File: src/rtl/interleaver_sched_if.sv
// Bus bundle for interleaver_sched: SIGNAL/DATA byte inputs, output stream
// toward the interleaver, and per-frame status.
interface interleaver_sched_if;
  logic [7:0]  s_sig_tdata;
  logic        s_sig_tvalid;
  logic        s_sig_tready;
  logic        s_sig_tlast;
  logic [7:0]  s_data_tdata;
  logic [3:0]  s_data_tuser;
  logic        s_data_tvalid;
  logic        s_data_tready;
  logic        s_data_tlast;
  logic [7:0]  m_axis_tdata;
  logic [3:0]  m_axis_tuser;
  logic        m_axis_tvalid;
  logic        m_axis_tready;
  logic        m_axis_tlast;
  logic [11:0] sym_count;
  logic        err_rate;
  logic        err_sig;

  modport slave (
    input  s_sig_tdata, s_sig_tvalid, s_sig_tlast,
    input  s_data_tdata, s_data_tuser, s_data_tvalid, s_data_tlast,
    input  m_axis_tready,
    output s_sig_tready, s_data_tready,
    output m_axis_tdata, m_axis_tuser, m_axis_tvalid, m_axis_tlast,
    output sym_count, err_rate, err_sig
  );

  modport master (
    output s_sig_tdata, s_sig_tvalid, s_sig_tlast,
    output s_data_tdata, s_data_tuser, s_data_tvalid, s_data_tlast,
    output m_axis_tready,
    input  s_sig_tready, s_data_tready,
    input  m_axis_tdata, m_axis_tuser, m_axis_tvalid, m_axis_tlast,
    input  sym_count, err_rate, err_sig
  );
endinterface

File: src/rtl/interleaver_sched.sv
// Sequences SIGNAL then DATA coded bytes into whole OFDM symbols for the
// interleaver, zero-padding the final DATA symbol.
module interleaver_sched (
  input  logic                aclk,
  input  logic                aresetn,
  interleaver_sched_if.slave  bus
);

  localparam logic [3:0] RATE_6M  = 4'hD;
  localparam logic [3:0] RATE_9M  = 4'hF;
  localparam logic [3:0] RATE_12M = 4'h5;
  localparam logic [3:0] RATE_18M = 4'h7;
  localparam logic [3:0] RATE_24M = 4'h9;
  localparam logic [3:0] RATE_36M = 4'hB;
  localparam logic [3:0] RATE_48M = 4'h1;
  localparam logic [3:0] RATE_54M = 4'h3;

  typedef enum logic [1:0] {IDLE, SIG, DATA, PAD} state_t;

  function automatic logic rate_known(input logic [3:0] r);
    return (r == RATE_6M)  || (r == RATE_9M)  || (r == RATE_12M) || (r == RATE_18M) ||
           (r == RATE_24M) || (r == RATE_36M) || (r == RATE_48M) || (r == RATE_54M);
  endfunction

  function automatic logic [5:0] sym_bytes(input logic [3:0] r);
    case (r)
      RATE_12M, RATE_18M: return 6'd12;
      RATE_24M, RATE_36M: return 6'd24;
      RATE_48M, RATE_54M: return 6'd36;
      default:            return 6'd6;
    endcase
  endfunction

  state_t      state, state_n;
  logic [5:0]  byte_cnt;
  logic [3:0]  rate;
  logic        rate_held;
  logic [11:0] sym_cnt;
  logic        err_rate_q, err_sig_q;
  logic [7:0]  m_data;
  logic [3:0]  m_user;
  logic        m_valid, m_last;

  logic        can_load, sym_end, sig_ready, data_ready, load, load_last;
  logic [7:0]  load_data;
  logic [3:0]  load_user, cur_rate;
  logic [5:0]  sz;

  // Rate used for this beat: latched value once held, otherwise the first
  // beat's tuser with unknown codes folded onto 6M.
  assign cur_rate = rate_held ? rate :
                    (rate_known(bus.s_data_tuser) ? bus.s_data_tuser : RATE_6M);
  assign sz       = sym_bytes(cur_rate);
  assign sym_end  = (byte_cnt == 6'(sz - 6'd1));
  assign can_load = ~m_valid | bus.m_axis_tready;

  always_ff @(posedge aclk) begin
    if (!aresetn) state <= IDLE;
    else          state <= state_n;
  end

  always_comb begin
    state_n    = state;
    sig_ready  = 1'b0;
    data_ready = 1'b0;
    load       = 1'b0;
    load_data  = '0;
    load_user  = '0;
    load_last  = 1'b0;
    case (state)
      IDLE: if (bus.s_sig_tvalid) state_n = SIG;
      SIG: begin
        sig_ready = can_load;
        if (bus.s_sig_tvalid && can_load) begin
          load      = 1'b1;
          load_data = bus.s_sig_tdata;
          load_user = RATE_6M;
          if (byte_cnt == 6'd5) state_n = DATA;
        end
      end
      DATA: begin
        data_ready = can_load;
        if (bus.s_data_tvalid && can_load) begin
          load      = 1'b1;
          load_data = bus.s_data_tdata;
          load_user = cur_rate;
          load_last = bus.s_data_tlast & sym_end;
          if (bus.s_data_tlast) state_n = sym_end ? IDLE : PAD;
        end
      end
      PAD: begin
        if (can_load) begin
          load      = 1'b1;
          load_user = rate;
          load_last = sym_end;
          if (sym_end) state_n = IDLE;
        end
      end
      default: state_n = IDLE;
    endcase
  end

  always_ff @(posedge aclk) begin
    if (!aresetn) begin
      m_data     <= '0;
      m_user     <= '0;
      m_valid    <= 1'b0;
      m_last     <= 1'b0;
      byte_cnt   <= '0;
      rate       <= '0;
      rate_held  <= 1'b0;
      sym_cnt    <= '0;
      err_rate_q <= 1'b0;
      err_sig_q  <= 1'b0;
    end else begin
      if (load) begin
        m_data  <= load_data;
        m_user  <= load_user;
        m_last  <= load_last;
        m_valid <= 1'b1;
      end else if (bus.m_axis_tready) begin
        m_valid <= 1'b0;
        m_last  <= 1'b0;
      end

      case (state)
        IDLE: if (bus.s_sig_tvalid) begin
          byte_cnt   <= '0;
          sym_cnt    <= '0;
          err_rate_q <= 1'b0;
          err_sig_q  <= 1'b0;
          rate_held  <= 1'b0;
          rate       <= RATE_6M;
        end
        SIG: if (load) begin
          // tlast must coincide exactly with the 6th byte; count alone advances
          err_sig_q <= err_sig_q | ((byte_cnt == 6'd5) != bus.s_sig_tlast);
          byte_cnt  <= (byte_cnt == 6'd5) ? '0 : byte_cnt + 6'd1;
          if (byte_cnt == 6'd5 && sym_cnt != '1) sym_cnt <= sym_cnt + 12'd1;
        end
        DATA, PAD: if (load) begin
          if (state == DATA && !rate_held) begin
            rate_held  <= 1'b1;
            rate       <= cur_rate;
            err_rate_q <= err_rate_q | ~rate_known(bus.s_data_tuser);
          end
          byte_cnt <= sym_end ? '0 : byte_cnt + 6'd1;
          if (sym_end && sym_cnt != '1) sym_cnt <= sym_cnt + 12'd1;
        end
        default: ;
      endcase
    end
  end

  assign bus.s_sig_tready  = sig_ready;
  assign bus.s_data_tready = data_ready;
  assign bus.m_axis_tdata  = m_data;
  assign bus.m_axis_tuser  = m_user;
  assign bus.m_axis_tvalid = m_valid;
  assign bus.m_axis_tlast  = m_last;
  assign bus.sym_count     = sym_cnt;
  assign bus.err_rate      = err_rate_q;
  assign bus.err_sig       = err_sig_q;

endmodule

File: src/flat_wrapper.sv
// flat-port wrapper written by rule: the top's interface ports become plain ports
module interleaver_sched_flat 
  (aclk, aresetn, bus_s_sig_tdata, bus_s_sig_tvalid, bus_s_sig_tlast, bus_s_data_tdata, bus_s_data_tuser, bus_s_data_tvalid, bus_s_data_tlast, bus_m_axis_tready, bus_s_sig_tready, bus_s_data_tready, bus_m_axis_tdata, bus_m_axis_tuser, bus_m_axis_tvalid, bus_m_axis_tlast, bus_sym_count, bus_err_rate, bus_err_sig);
  interleaver_sched_if bus_i ();
  input  logic aclk;
  input  logic aresetn;
  input wire logic [$bits(bus_i.s_sig_tdata)-1:0] bus_s_sig_tdata;
  input wire logic [$bits(bus_i.s_sig_tvalid)-1:0] bus_s_sig_tvalid;
  input wire logic [$bits(bus_i.s_sig_tlast)-1:0] bus_s_sig_tlast;
  input wire logic [$bits(bus_i.s_data_tdata)-1:0] bus_s_data_tdata;
  input wire logic [$bits(bus_i.s_data_tuser)-1:0] bus_s_data_tuser;
  input wire logic [$bits(bus_i.s_data_tvalid)-1:0] bus_s_data_tvalid;
  input wire logic [$bits(bus_i.s_data_tlast)-1:0] bus_s_data_tlast;
  input wire logic [$bits(bus_i.m_axis_tready)-1:0] bus_m_axis_tready;
  output wire logic [$bits(bus_i.s_sig_tready)-1:0] bus_s_sig_tready;
  output wire logic [$bits(bus_i.s_data_tready)-1:0] bus_s_data_tready;
  output wire logic [$bits(bus_i.m_axis_tdata)-1:0] bus_m_axis_tdata;
  output wire logic [$bits(bus_i.m_axis_tuser)-1:0] bus_m_axis_tuser;
  output wire logic [$bits(bus_i.m_axis_tvalid)-1:0] bus_m_axis_tvalid;
  output wire logic [$bits(bus_i.m_axis_tlast)-1:0] bus_m_axis_tlast;
  output wire logic [$bits(bus_i.sym_count)-1:0] bus_sym_count;
  output wire logic [$bits(bus_i.err_rate)-1:0] bus_err_rate;
  output wire logic [$bits(bus_i.err_sig)-1:0] bus_err_sig;
  assign bus_i.s_sig_tdata = bus_s_sig_tdata;
  assign bus_i.s_sig_tvalid = bus_s_sig_tvalid;
  assign bus_i.s_sig_tlast = bus_s_sig_tlast;
  assign bus_i.s_data_tdata = bus_s_data_tdata;
  assign bus_i.s_data_tuser = bus_s_data_tuser;
  assign bus_i.s_data_tvalid = bus_s_data_tvalid;
  assign bus_i.s_data_tlast = bus_s_data_tlast;
  assign bus_i.m_axis_tready = bus_m_axis_tready;
  assign bus_s_sig_tready = bus_i.s_sig_tready;
  assign bus_s_data_tready = bus_i.s_data_tready;
  assign bus_m_axis_tdata = bus_i.m_axis_tdata;
  assign bus_m_axis_tuser = bus_i.m_axis_tuser;
  assign bus_m_axis_tvalid = bus_i.m_axis_tvalid;
  assign bus_m_axis_tlast = bus_i.m_axis_tlast;
  assign bus_sym_count = bus_i.sym_count;
  assign bus_err_rate = bus_i.err_rate;
  assign bus_err_sig = bus_i.err_sig;
  interleaver_sched u_core (.aclk(aclk), .aresetn(aresetn), .bus(bus_i));
endmodule
File: config.mk
export PLATFORM = ihp-sg13g2
export DESIGN_NAME = interleaver_sched_flat
export DESIGN_NICKNAME = d
export VERILOG_FILES = /design/src/rtl/interleaver_sched_if.sv /design/src/rtl/interleaver_sched.sv /design/src/flat_wrapper.sv
export SDC_FILE = /design/constraint.sdc
export NUM_CORES = 1
export LEC_CHECK = 0
export BUFFER_PORTS_ARGS = -buffer_cell sg13g2_buf_2
export CAP_MARGIN = 20
export CORE_ASPECT_RATIO = 0.9
export CORE_MARGIN = 20
export CORE_UTILIZATION = 40
export CTS_CLUSTER_DIAMETER = 150
export DETAILED_ROUTE_END_ITERATION = 7
export GPL_TIMING_DRIVEN = 0
export SETUP_SLACK_MARGIN = 0.02
export SLEW_MARGIN = 10
export SYNTH_ARGS = -nofsm -noshare
export SYNTH_HDL_FRONTEND = slang
export SYNTH_SLANG_ARGS = --single-unit
File: constraint.sdc
create_clock -name aclk -period 1.5 [get_ports aclk]
set_input_delay 0.15 -clock aclk [delete_from_list [all_inputs] [get_ports aclk]]
set_output_delay 0.15 -clock aclk [all_outputs]
set_load 0.01 [all_outputs]
==> results.ini, run 1 <==
[cells_and_area]
fin_nets = 459
diodes = 0
area_growth_pct = 33.6
drive_gt1_frac = 0.224

[sta]
worst_slack_ps = -28.0
whs_ps = 104
fin_crit_ps = 1530
fin_skew_ps = 2.94
slew_violations = 0
rsz0062_at_grt = yes
max_freq_ghz = 0.654
tightest_slew_ps = 462
finalHoldViolCount = 0
setup_viol = 5
slew_headroom = 0.816
fin_crit_sh = 1.02
tns_ps = -84.8
drv_fanout = 0

[global_routing]
antenna_found_initial = 0
overflow = 0
gr-usage-metal2 = 0.156
grt_pass1_wl_mm = 14.4
grt_pass1_vias = 2346
grt_start_max_net_pins = 9
busiest_layer = Metal2
metal3_usage = 0.103
grtUsagemetal4 = 0.00112
grt_util_all_layers = 0.0635

[worst_setup_path]
worstPathRequired_ps = 1600
crit_arrival_ps = 1630
worst-setup-path-type = reg2reg
r2r_slack_ps = -30
critical_path.max_fanout = 4
critPathLaunchType = flip-flop
end_kind = flip-flop

[drt]
vias_per_cell = 5.28
vias = 2308
drt_iter0_markers = 140
drtPass1Iterations = 4
drc = 0
drt-total-wl_mm = 9.49
wire_per_inst_um = 21.7
antenna_left = 0

[floorplan]
coreArea_mm2 = 0.0102
initial_core_util = 0.414
ios = 57
tap_cells = 0
die_x_um = 148
placementRows = 25
die_height_um = 137
dieArea_mm2 = 0.0204

[power]
internal_power_w = 0.00187
netSwitchingFraction = 0.180
ir_drop_mv = 4.41
power.density_mw_per_mm2 = 405
seq_power_share = 0.670
p_leak_nw = 307
clkPwrFrac = 0.217
pwr-share-comb = 0.113
power_w = 0.00228
switching_power_w = 0.000411

[clock_tree]
clk_pin_slew_ps = 40
clkLatencyLatePin_ps = 230
cts_buffers = 9
cts_root_buf = buf_4
htreeDepth = 3
ctsLongestPathBuffers = 2
ctsHoldBuffers = 0
cts_tree = built
cts.sinks = 41

[placement]
port_buffers = 55
post-dp-hpwl_mm = 6.90
gp_congestion = 0.520

[status]
violations = setup timing
status = complete, but fails checks

[synthesis]
syn_avg_cell_area_um2 = 15.1
ys_seq_area_frac = 0.476
synth_top_area_frac = 0.476
syn_inst = 279
ys_types = 35
ys_warn_count = 1
yosysTopAreaCell = dfrbpq_1
synth_seq_cells = 41
synth_area_mm2 = 0.00422
synth.area.top_cells = dfrbpq_1, a21oi_1, o21ai_1

[hold_path]
min_path_type = in2reg

[job]
maxCapViolations = 0

## Yosys cell counts
cell / n
nor3_2: 1
nor4_1: 1
tiehi: 1
nand2b_2: 1
nand3_1: 9
and2_2: 1
and4_1: 1
and2_1: 10
or4_1: 3
o21ai_1: 24
buf_4: 1
inv_1: 17
buf_8: 3
a21o_1: 1
a22oi_1: 13
nor2_1: 28
inv_2: 1
nor2b_2: 2
buf_2: 1
nor3_1: 8
nand4_1: 6
nor2b_1: 4
nand2_1: 27
or3_1: 1
dfrbpq_1: 41
nor2_2: 1
a21oi_2: 2
a21oi_1: 40
buf_1: 7
nand3b_1: 5
nand2b_1: 7
or2_1: 1
xor2_1: 5
xnor2_1: 2
mux2_1: 3
## per-layer routing
metal	up-vias	wire length, um
Metal1	1276	-
Metal2	972	5110
Metal3	60	4080
Metal4	0	289
Metal5	-	0
## power groups by stage
stage	Clock [W]	Sequential, W	Combinational (W)
2_1_floorplan	0	0.00155	0.000127
3_3_place_gp	0	0.00155	0.000202
3_5_place_dp	0	0.00155	0.000210
4_1_cts	0.000510	0.00153	0.000238
5_1_grt	0.000549	0.00153	0.000285
6_report	0.000495	0.00153	0.000259
## cell type report
cell class,count,area (um^2)
plain buffers,12,154
clock buffers,9,131
clock inverters,7,38.1
fillers,602,4570
inverters,18,99.8
multi-input cells,207,1990
flip-flops and latches,41,2020
tie cells,41,298
repair buffers,102,911
## registers in the layout, summed over array words and instances (netlist names), 2 cells and up
register,cells
u_core.state,2
u_core.bus.m_axis_tdata,8
u_core.bus.sym_count,12
u_core.rate,4
u_core.bus.m_axis_tuser,4
u_core.byte_cnt,6
## final timing paths
check	end	depth (start not counted)	from
setup / recovery	u_core.bus.sym_count[11]$_SDFFE_PN0P_	10	u_core.rate_held$_SDFFE_PN0P_
hold / removal	u_core.state[0]$_SDFFE_PN0P_	3	aresetn
setup reg to reg	u_core.bus.sym_count[11]$_SDFFE_PN0P_	10	u_core.rate_held$_SDFFE_PN0P_
hold reg to reg	u_core.bus.err_sig$_SDFFE_PN0P_	2	u_core.bus.err_sig$_SDFFE_PN0P_
## cell usage in the layout (no fill, tap or decap), drive strengths merged
cell type / instances
or2: 1
nor2b: 6
nand3: 9
nand2b: 8
mux2: 3
a22oi: 13
nand2: 27
nand4: 6
and4: 1
and2: 11
or3: 1
a21oi: 42
dfrbpq: 41
o21ai: 24
tiehi: 41
nor3: 9
inv: 25
a21o: 1
nand3b: 5
xnor2: 2
nor2: 29
or4: 3
xor2: 5
buf: 123
nor4: 1
## through the flow
step	util	instances	area [um^2]	worst slack (ps)
after CTS	0.537	425	5480	23.6
final	0.553	437	5640	-28.0
after detailed placement	0.499	385	5090	-250
after global placement	0.491	374	5010	18.2
after floorplan	-	319	4510	166
after global routing	0.553	437	5640	-111
## worst max-delay path: stages, from the launching register on
cell and delay, ps:
dfrbpq_2 210, nor2b_2 40, buf_1 80, a22oi_1 130, mux2_1 200, or4_1 230
buf_8 90, buf_2 90, a21oi_2 130, nand4_1 120, a21oi_1 80
## kinds of logic after synthesis
family                 share of synthesized area
buffers and inverters                     0.0580
AO/OA/AOI/OAI                              0.181
AND/OR/NAND/NOR                            0.247
XOR/XNOR                                  0.0241
other                                    0.00172
flip-flops                                 0.476
multiplexers                              0.0129
## repair_timing
action                                  CTS  global route
pin swaps                                 9            24
endpoints found under the setup margin   20            22
setup buffers                            24            13
resized for setup                        11            14
No activity file was read; power rests on OpenSTA's default activity.
==> run 2: changes to the inputs <==
clock period = 1.25 ns   (was 1.5 ns; I/O delays follow)
==> run 2 against run 1 <==
Against the previous run: non-clock buffer count shrank 8; power grew 20%; highest routed layer unchanged; largest power group unchanged; wire length grew 0.69%; combinational power grew 15%; hold slack lost 30 ps; the run still ends with setup timing unresolved; global-route usage is essentially flat; sequential share of layout area shrank 0.10 points; critical endpoint is now u_core.bus.sym_count[0]$_SDFFE_PN0P_; die area is the same; critical path depth shrank 1; setup slack lost 240 ps; first-iteration DRC count shrank 10%; critical path type unchanged; fmax grew 0.61%.
==> results.ini, run 2 (synthesis results as in run 1) <==
[worst_setup_path]
rr_worst_depth = 9
crit_path_top_delay_cell = or4_1
critPathLaunchType = flip-flop
setup.worst_path.end = u_core.bus.sym_count[0]$_SDFFE_PN0P_
end_kind = flip-flop
r2r_slack_ps = -270
worst-setup-path-type = reg2reg
timing.rr.start = u_core.byte_cnt[3]$_SDFFE_PN0P_
critPathLaunch = u_core.byte_cnt[3]$_SDFFE_PN0P_
path_cells = or3_1 -> o21ai_1 -> nand3_1 -> or4_1 -> buf_8 -> a21oi_2 -> buf_1 -> nand2b_1 -> a21oi_2
critical_path.max_fanout = 6
crit_arrival_ps = 1630
critPathMostFrequentCell = a21oi_2
r2r-end = u_core.bus.sym_count[0]$_SDFFE_PN0P_
slowest_delay_ps = 240
worstPathRequired_ps = 1360

[cells_and_area]
largest_reg_flops = 12
diodes = 0
final_cell_count_no_fill = 429
utilization = 0.556
final_common_cell = buf_2
drive_gt1_frac = 0.259
fin_nets = 451
area_growth_pct = 34.5
layout_common_cells = buf_2, tiehi, buf_1, a21oi_1, dfrbpq_1

[placement]
port_buffers = 55
gp_congestion = 0.520
dp.cells = 385
post-place-ws_ps = -478
post-dp-hpwl_mm = 7.01

[floorplan]
die_x_um = 148
coreArea_mm2 = 0.0102
tap_cells = 0
dieArea_mm2 = 0.0204
die_height_um = 137
initial_core_util = 0.414
ios = 57
placementRows = 25

[status]
status = complete, but fails checks
violations = setup timing

[drt]
drc = 0
wire_per_inst_um = 22.3
drtPass1Iterations = 4
wl_metal2_mm = 4.92
drt_iter0_markers = 126
antenna_left = 0
vias_per_cell = 5.50
wl_metal4_um = 430
wl_metal3_mm = 4.20
vias = 2360
drt-total-wl_mm = 9.55

[global_routing]
overflow = 0
grt_pass1_wl_mm = 14.5
antenna_found_initial = 0
grt_start_max_net_pins = 9
grt_util_all_layers = 0.0638
grt_pass1_vias = 2370

[power]
ir_drop_mv = 6.34
power.density_mw_per_mm2 = 483
power_w = 0.00274
p_leak_nw = 310

[sta]
max_freq_ghz = 0.658
slew_violations = 0
finalHoldViolCount = 0
drv_fanout = 0
setup_viol = 19
fin_crit_sh = 1.22
fin_crit_ps = 1520
tns_ps = -3220
rsz0062_at_grt = yes
fin_skew_ps = 8.20
tightest_slew_ps = 488
worst_slack_ps = -269
slew_headroom = 0.805

[clock_tree]
clkLatencyLatePin_ps = 240
cts_buffers = 9
ctsLongestPathBuffers = 2
htreeDepth = 3
clk_pin_slew_ps = 50
cts_root_buf = buf_4
cts.sinks = 41
cts_tree = built

[job]
maxCapViolations = 0

[hold_path]
min_path_type = in2reg

==> run 2: cell types whose count changed in the layout (fill, tap and decap cells not counted), moves of 4 or more <==
cell and change:
dfrbpq_2 +4, buf_1 -7, buf_2 -6, dfrbpq_1 -4
nor2_1 -4, nor2_2 +4
==> run 2: power by group <==
part	internal [W]	switching (W)	total, W
clock network	0.000281	0.000322	0.000603
registers	0.00182	0.0000187	0.00184
logic	0.000139	0.000159	0.000298
total	0.00224	0.000499	0.00274
==> run 2: per-stage QoR <==
stage               hold WS [ps]  cell area, um^2
finish                      74.6             5680
global route                68.8             5680
CTS                         66.5             5540
detailed placement           286             5090
global placement             281             5010
floorplan                    262             4510
==> run 2: area by class of cell <==
| type | instances | area [um^2] |
|---|---|---|
| Multi-Input combinational cell | 207 | 2040 |
| Timing Repair Buffer | 95 | 920 |
| Clock buffer | 9 | 131 |
| Fill cell | 587 | 4530 |
| Tie cell | 41 | 298 |
| Sequential cell | 41 | 2020 |
| Inverter | 18 | 99.8 |
| Clock inverter | 7 | 38.1 |
| Buffer | 11 | 131 |
==> run 2: repair_timing <==
action                     CTS  global route
setup endpoints to repair   37            34
resized for setup           25            20
hold buffers                 0             0
setup buffers               24             7
pin swaps                   31            24
==> run 2: worst min-delay path by stage <==
stage                                            start                                       to  slack (ps)  cells past startpoint
2_1_floorplan                      bus_s_data_tuser[0]         u_core.bus.err_rate$_SDFFE_PN0P_         260                      3
3_3_place_gp           u_core.bus.err_sig$_SDFFE_PN0P_          u_core.bus.err_sig$_SDFFE_PN0P_         280                      2
3_5_place_dp   u_core.bus.m_axis_tdata[7]$_SDFFE_PN0P_  u_core.bus.m_axis_tdata[7]$_SDFFE_PN0P_         290                      2
4_1_cts                                        aresetn             u_core.state[0]$_SDFFE_PN0P_          70                      3
5_1_grt                                        aresetn             u_core.state[0]$_SDFFE_PN0P_          70                      3
6_report                                       aresetn             u_core.state[0]$_SDFFE_PN0P_          70                      3
==> run 2: worst max-delay path: cells and delay by family (launching register included) <==
kind	cells	cell delay [ps]
AO/OA/AOI/OAI	3	350
buffers and inverters	2	220
flip-flops	1	190
AND/OR/NAND/NOR	4	650
==> run 2: metal layers <==
layer / track usage / vias up / part of all wire
Metal5: 0 / - / 0
Metal4: 0.00692 / 0 / 0.045
Metal3: 0.103 / 60 / 0.44
Metal2: 0.151 / 1045 / 0.52
Metal1: - / 1255 / -
==> run 3: changes to the inputs <==
CORE_MARGIN = default   (was 20)
==> run 3 against run 2 <==
Against the previous run: utilization decreased by 0.69 points; hold slack gained 20 ps; the flow still finishes with violations (setup timing); power decreased by 0.40%; first-iteration DRC count rose by 66%; critical endpoint is now u_core.bus.sym_count[3]$_SDFFE_PN0P_; via count is 0.55% lower; clock power is essentially flat; count of clock-buffer cells in the layout is the same; cell count is 0.70% lower.
==> results.ini, run 3 (synthesis results as in run 1) <==
[status]
status = complete, but fails checks
violations = setup timing

[worst_setup_path]
critPathMostFrequentCell = buf_8
end_kind = flip-flop
crit_arrival_ps = 1590
setup.worst_path.end = u_core.bus.sym_count[3]$_SDFFE_PN0P_
cp_num_cells = 10
worst-setup-path-type = reg2reg
cpLargestDelayFamily = simple AND/OR/NAND/NOR gates
worstPathRequired_ps = 1360
timing.rr.start = u_core.byte_cnt[4]$_SDFFE_PN0P_
critPathLaunchType = flip-flop
crit_path_top_delay_cell = or4_1
r2r_slack_ps = -230
slowest_delay_ps = 230
cp_num_buf_inv = 3
rr_worst_depth = 10
r2r-end = u_core.bus.sym_count[3]$_SDFFE_PN0P_
critPathLaunch = u_core.byte_cnt[4]$_SDFFE_PN0P_
critical_path.max_fanout = 8
path_cells = or3_1 -> nand2b_2 -> mux2_1 -> or4_1 -> buf_8 -> and2_2 -> buf_8 -> buf_16 -> o21ai_1 -> a21oi_1

[global_routing]
antenna_found_initial = 0
grt_util_all_layers = 0.0687
grt_pass1_wl_mm = 14.7
grt_pass1_vias = 2371
overflow = 0
grt_start_max_net_pins = 9

[sta]
drv_fanout = 0
tightest_slew_ps = 188
rsz0062_at_grt = yes
slew_violations = 0
slew_headroom = 0.925
worst_slack_ps = -226
setup_viol = 20
fin_crit_sh = 1.18
fin_skew_ps = 6.20
tns_ps = -2920
finalHoldViolCount = 0
fin_crit_ps = 1480
max_freq_ghz = 0.678

[power]
pwr-share-comb = 0.106
seq_power_share = 0.674
power.density_mw_per_mm2 = 487
p_leak_nw = 310
netSwitchingFraction = 0.181
switching_power_w = 0.000493
internal_power_w = 0.00224
ir_drop_mv = 3.94
clkPwrFrac = 0.220

[clock_tree]
cts_root_buf = buf_4
ctsHoldBuffers = 0
ctsLongestPathBuffers = 2
cts.sinks = 41
cts_buffers = 9
clk_pin_slew_ps = 50
htreeDepth = 3
clkLatencyLatePin_ps = 240
cts_tree = built

[cells_and_area]
largest_reg_flops = 12
drive_gt1_frac = 0.251
filler_cell_count = 609
seqCellArea_mm2 = 0.00202
multiInputGateArea_mm2 = 0.00201
fin_area_mm2 = 0.00561
layout_common_cells = buf_2, tiehi, a21oi_1
diodes = 0
final_common_cell = buf_2
fin_nets = 448
area_growth_pct = 32.8

[placement]
post-dp-hpwl_mm = 6.87
gp_congestion = 0.522
place_area_mm2 = 0.00509
port_buffers = 55

[drt]
drt-total-wl_mm = 9.34
drtPass1Iterations = 4
drt_iter0_markers = 209
drc = 0
vias_per_cell = 5.51
vias = 2347
antenna_left = 0
wire_per_inst_um = 21.9

[floorplan]
tap_cells = 0
die_x_um = 143
coreArea_mm2 = 0.0102
initial_core_util = 0.414
placementRows = 25
ios = 57
die_height_um = 132
dieArea_mm2 = 0.0190

[job]
maxCapViolations = 0

[hold_path]
min_path_type = in2reg

[run 3: worst min-delay path by stage]
stage,end,cells past startpoint,from,slack [ps]
2_1_floorplan,u_core.bus.err_rate$_SDFFE_PN0P_,3,bus_s_data_tuser[0],260
3_3_place_gp,u_core.bus.err_sig$_SDFFE_PN0P_,2,u_core.bus.err_sig$_SDFFE_PN0P_,280
3_5_place_dp,u_core.bus.err_sig$_SDFFE_PN0P_,2,u_core.bus.err_sig$_SDFFE_PN0P_,280
4_1_cts,u_core.state[0]$_SDFFE_PN0P_,3,aresetn,70
5_1_grt,u_core.bus.err_rate$_SDFFE_PN0P_,4,bus_s_data_tuser[0],80
6_report,u_core.byte_cnt[1]$_SDFFE_PN0P_,3,aresetn,90
[run 3: power groups by stage]
stage                     Clock, W  Combinational (W)  Sequential (W)
final                     0.000600           0.000290         0.00184
after global routing      0.000674           0.000322         0.00184
after CTS                 0.000625           0.000273         0.00184
after detailed placement         0           0.000251         0.00186
after global placement           0           0.000242         0.00186
after floorplan                  0           0.000152         0.00186
[run 3: worst reg2reg max path, stage by stage (launching register included)]
cell and delay, ps:
dfrbpq_2 190, or3_1 180, nand2b_2 120, mux2_1 130, or4_1 230, buf_8 90, and2_2 90, buf_8 80
buf_16 70, o21ai_1 90, a21oi_1 70
[run 3: cell type report]
type / count / share of cell area
multi-input cells: 207 / 0.358
repair buffers: 92 / 0.157
tie cells: 41 / 0.0531
plain buffers: 11 / 0.0233
clock buffers: 9 / 0.0233
flip-flops and latches: 41 / 0.361
inverters: 18 / 0.0178
clock inverters: 7 / 0.00680
[run 3: repair_timing]
action	CTS	global route
setup endpoints to repair	38	33
pin swaps	32	13
setup buffers	22	9
gates resized for setup	20	18
endpoints found under the hold margin	0	0
gates cloned	0	0
[run 3: layer usage]
layer	wire length [um]	track usage	up-vias
Metal3	4030	0.112	79
Metal4	469	0.00215	0
Metal5	0	0	-
Metal2	4840	0.166	1028
Metal1	-	-	1240
[run 3: stage by stage]
| step | setup slack (ps) | utilization | instances | hold WS, ps | power [W] |
|---|---|---|---|---|---|
| after CTS | -204 | 0.537 | 420 | 73.2 | 0.00274 |
| after floorplan | -67.1 | - | 319 | 262 | 0.00201 |
| final | -226 | 0.549 | 426 | 94.7 | 0.00273 |
| after global routing | -338 | 0.549 | 426 | 76.6 | 0.00284 |
| after detailed placement | -518 | 0.499 | 385 | 277 | 0.00211 |
| after global placement | -229 | 0.491 | 374 | 277 | 0.00210 |
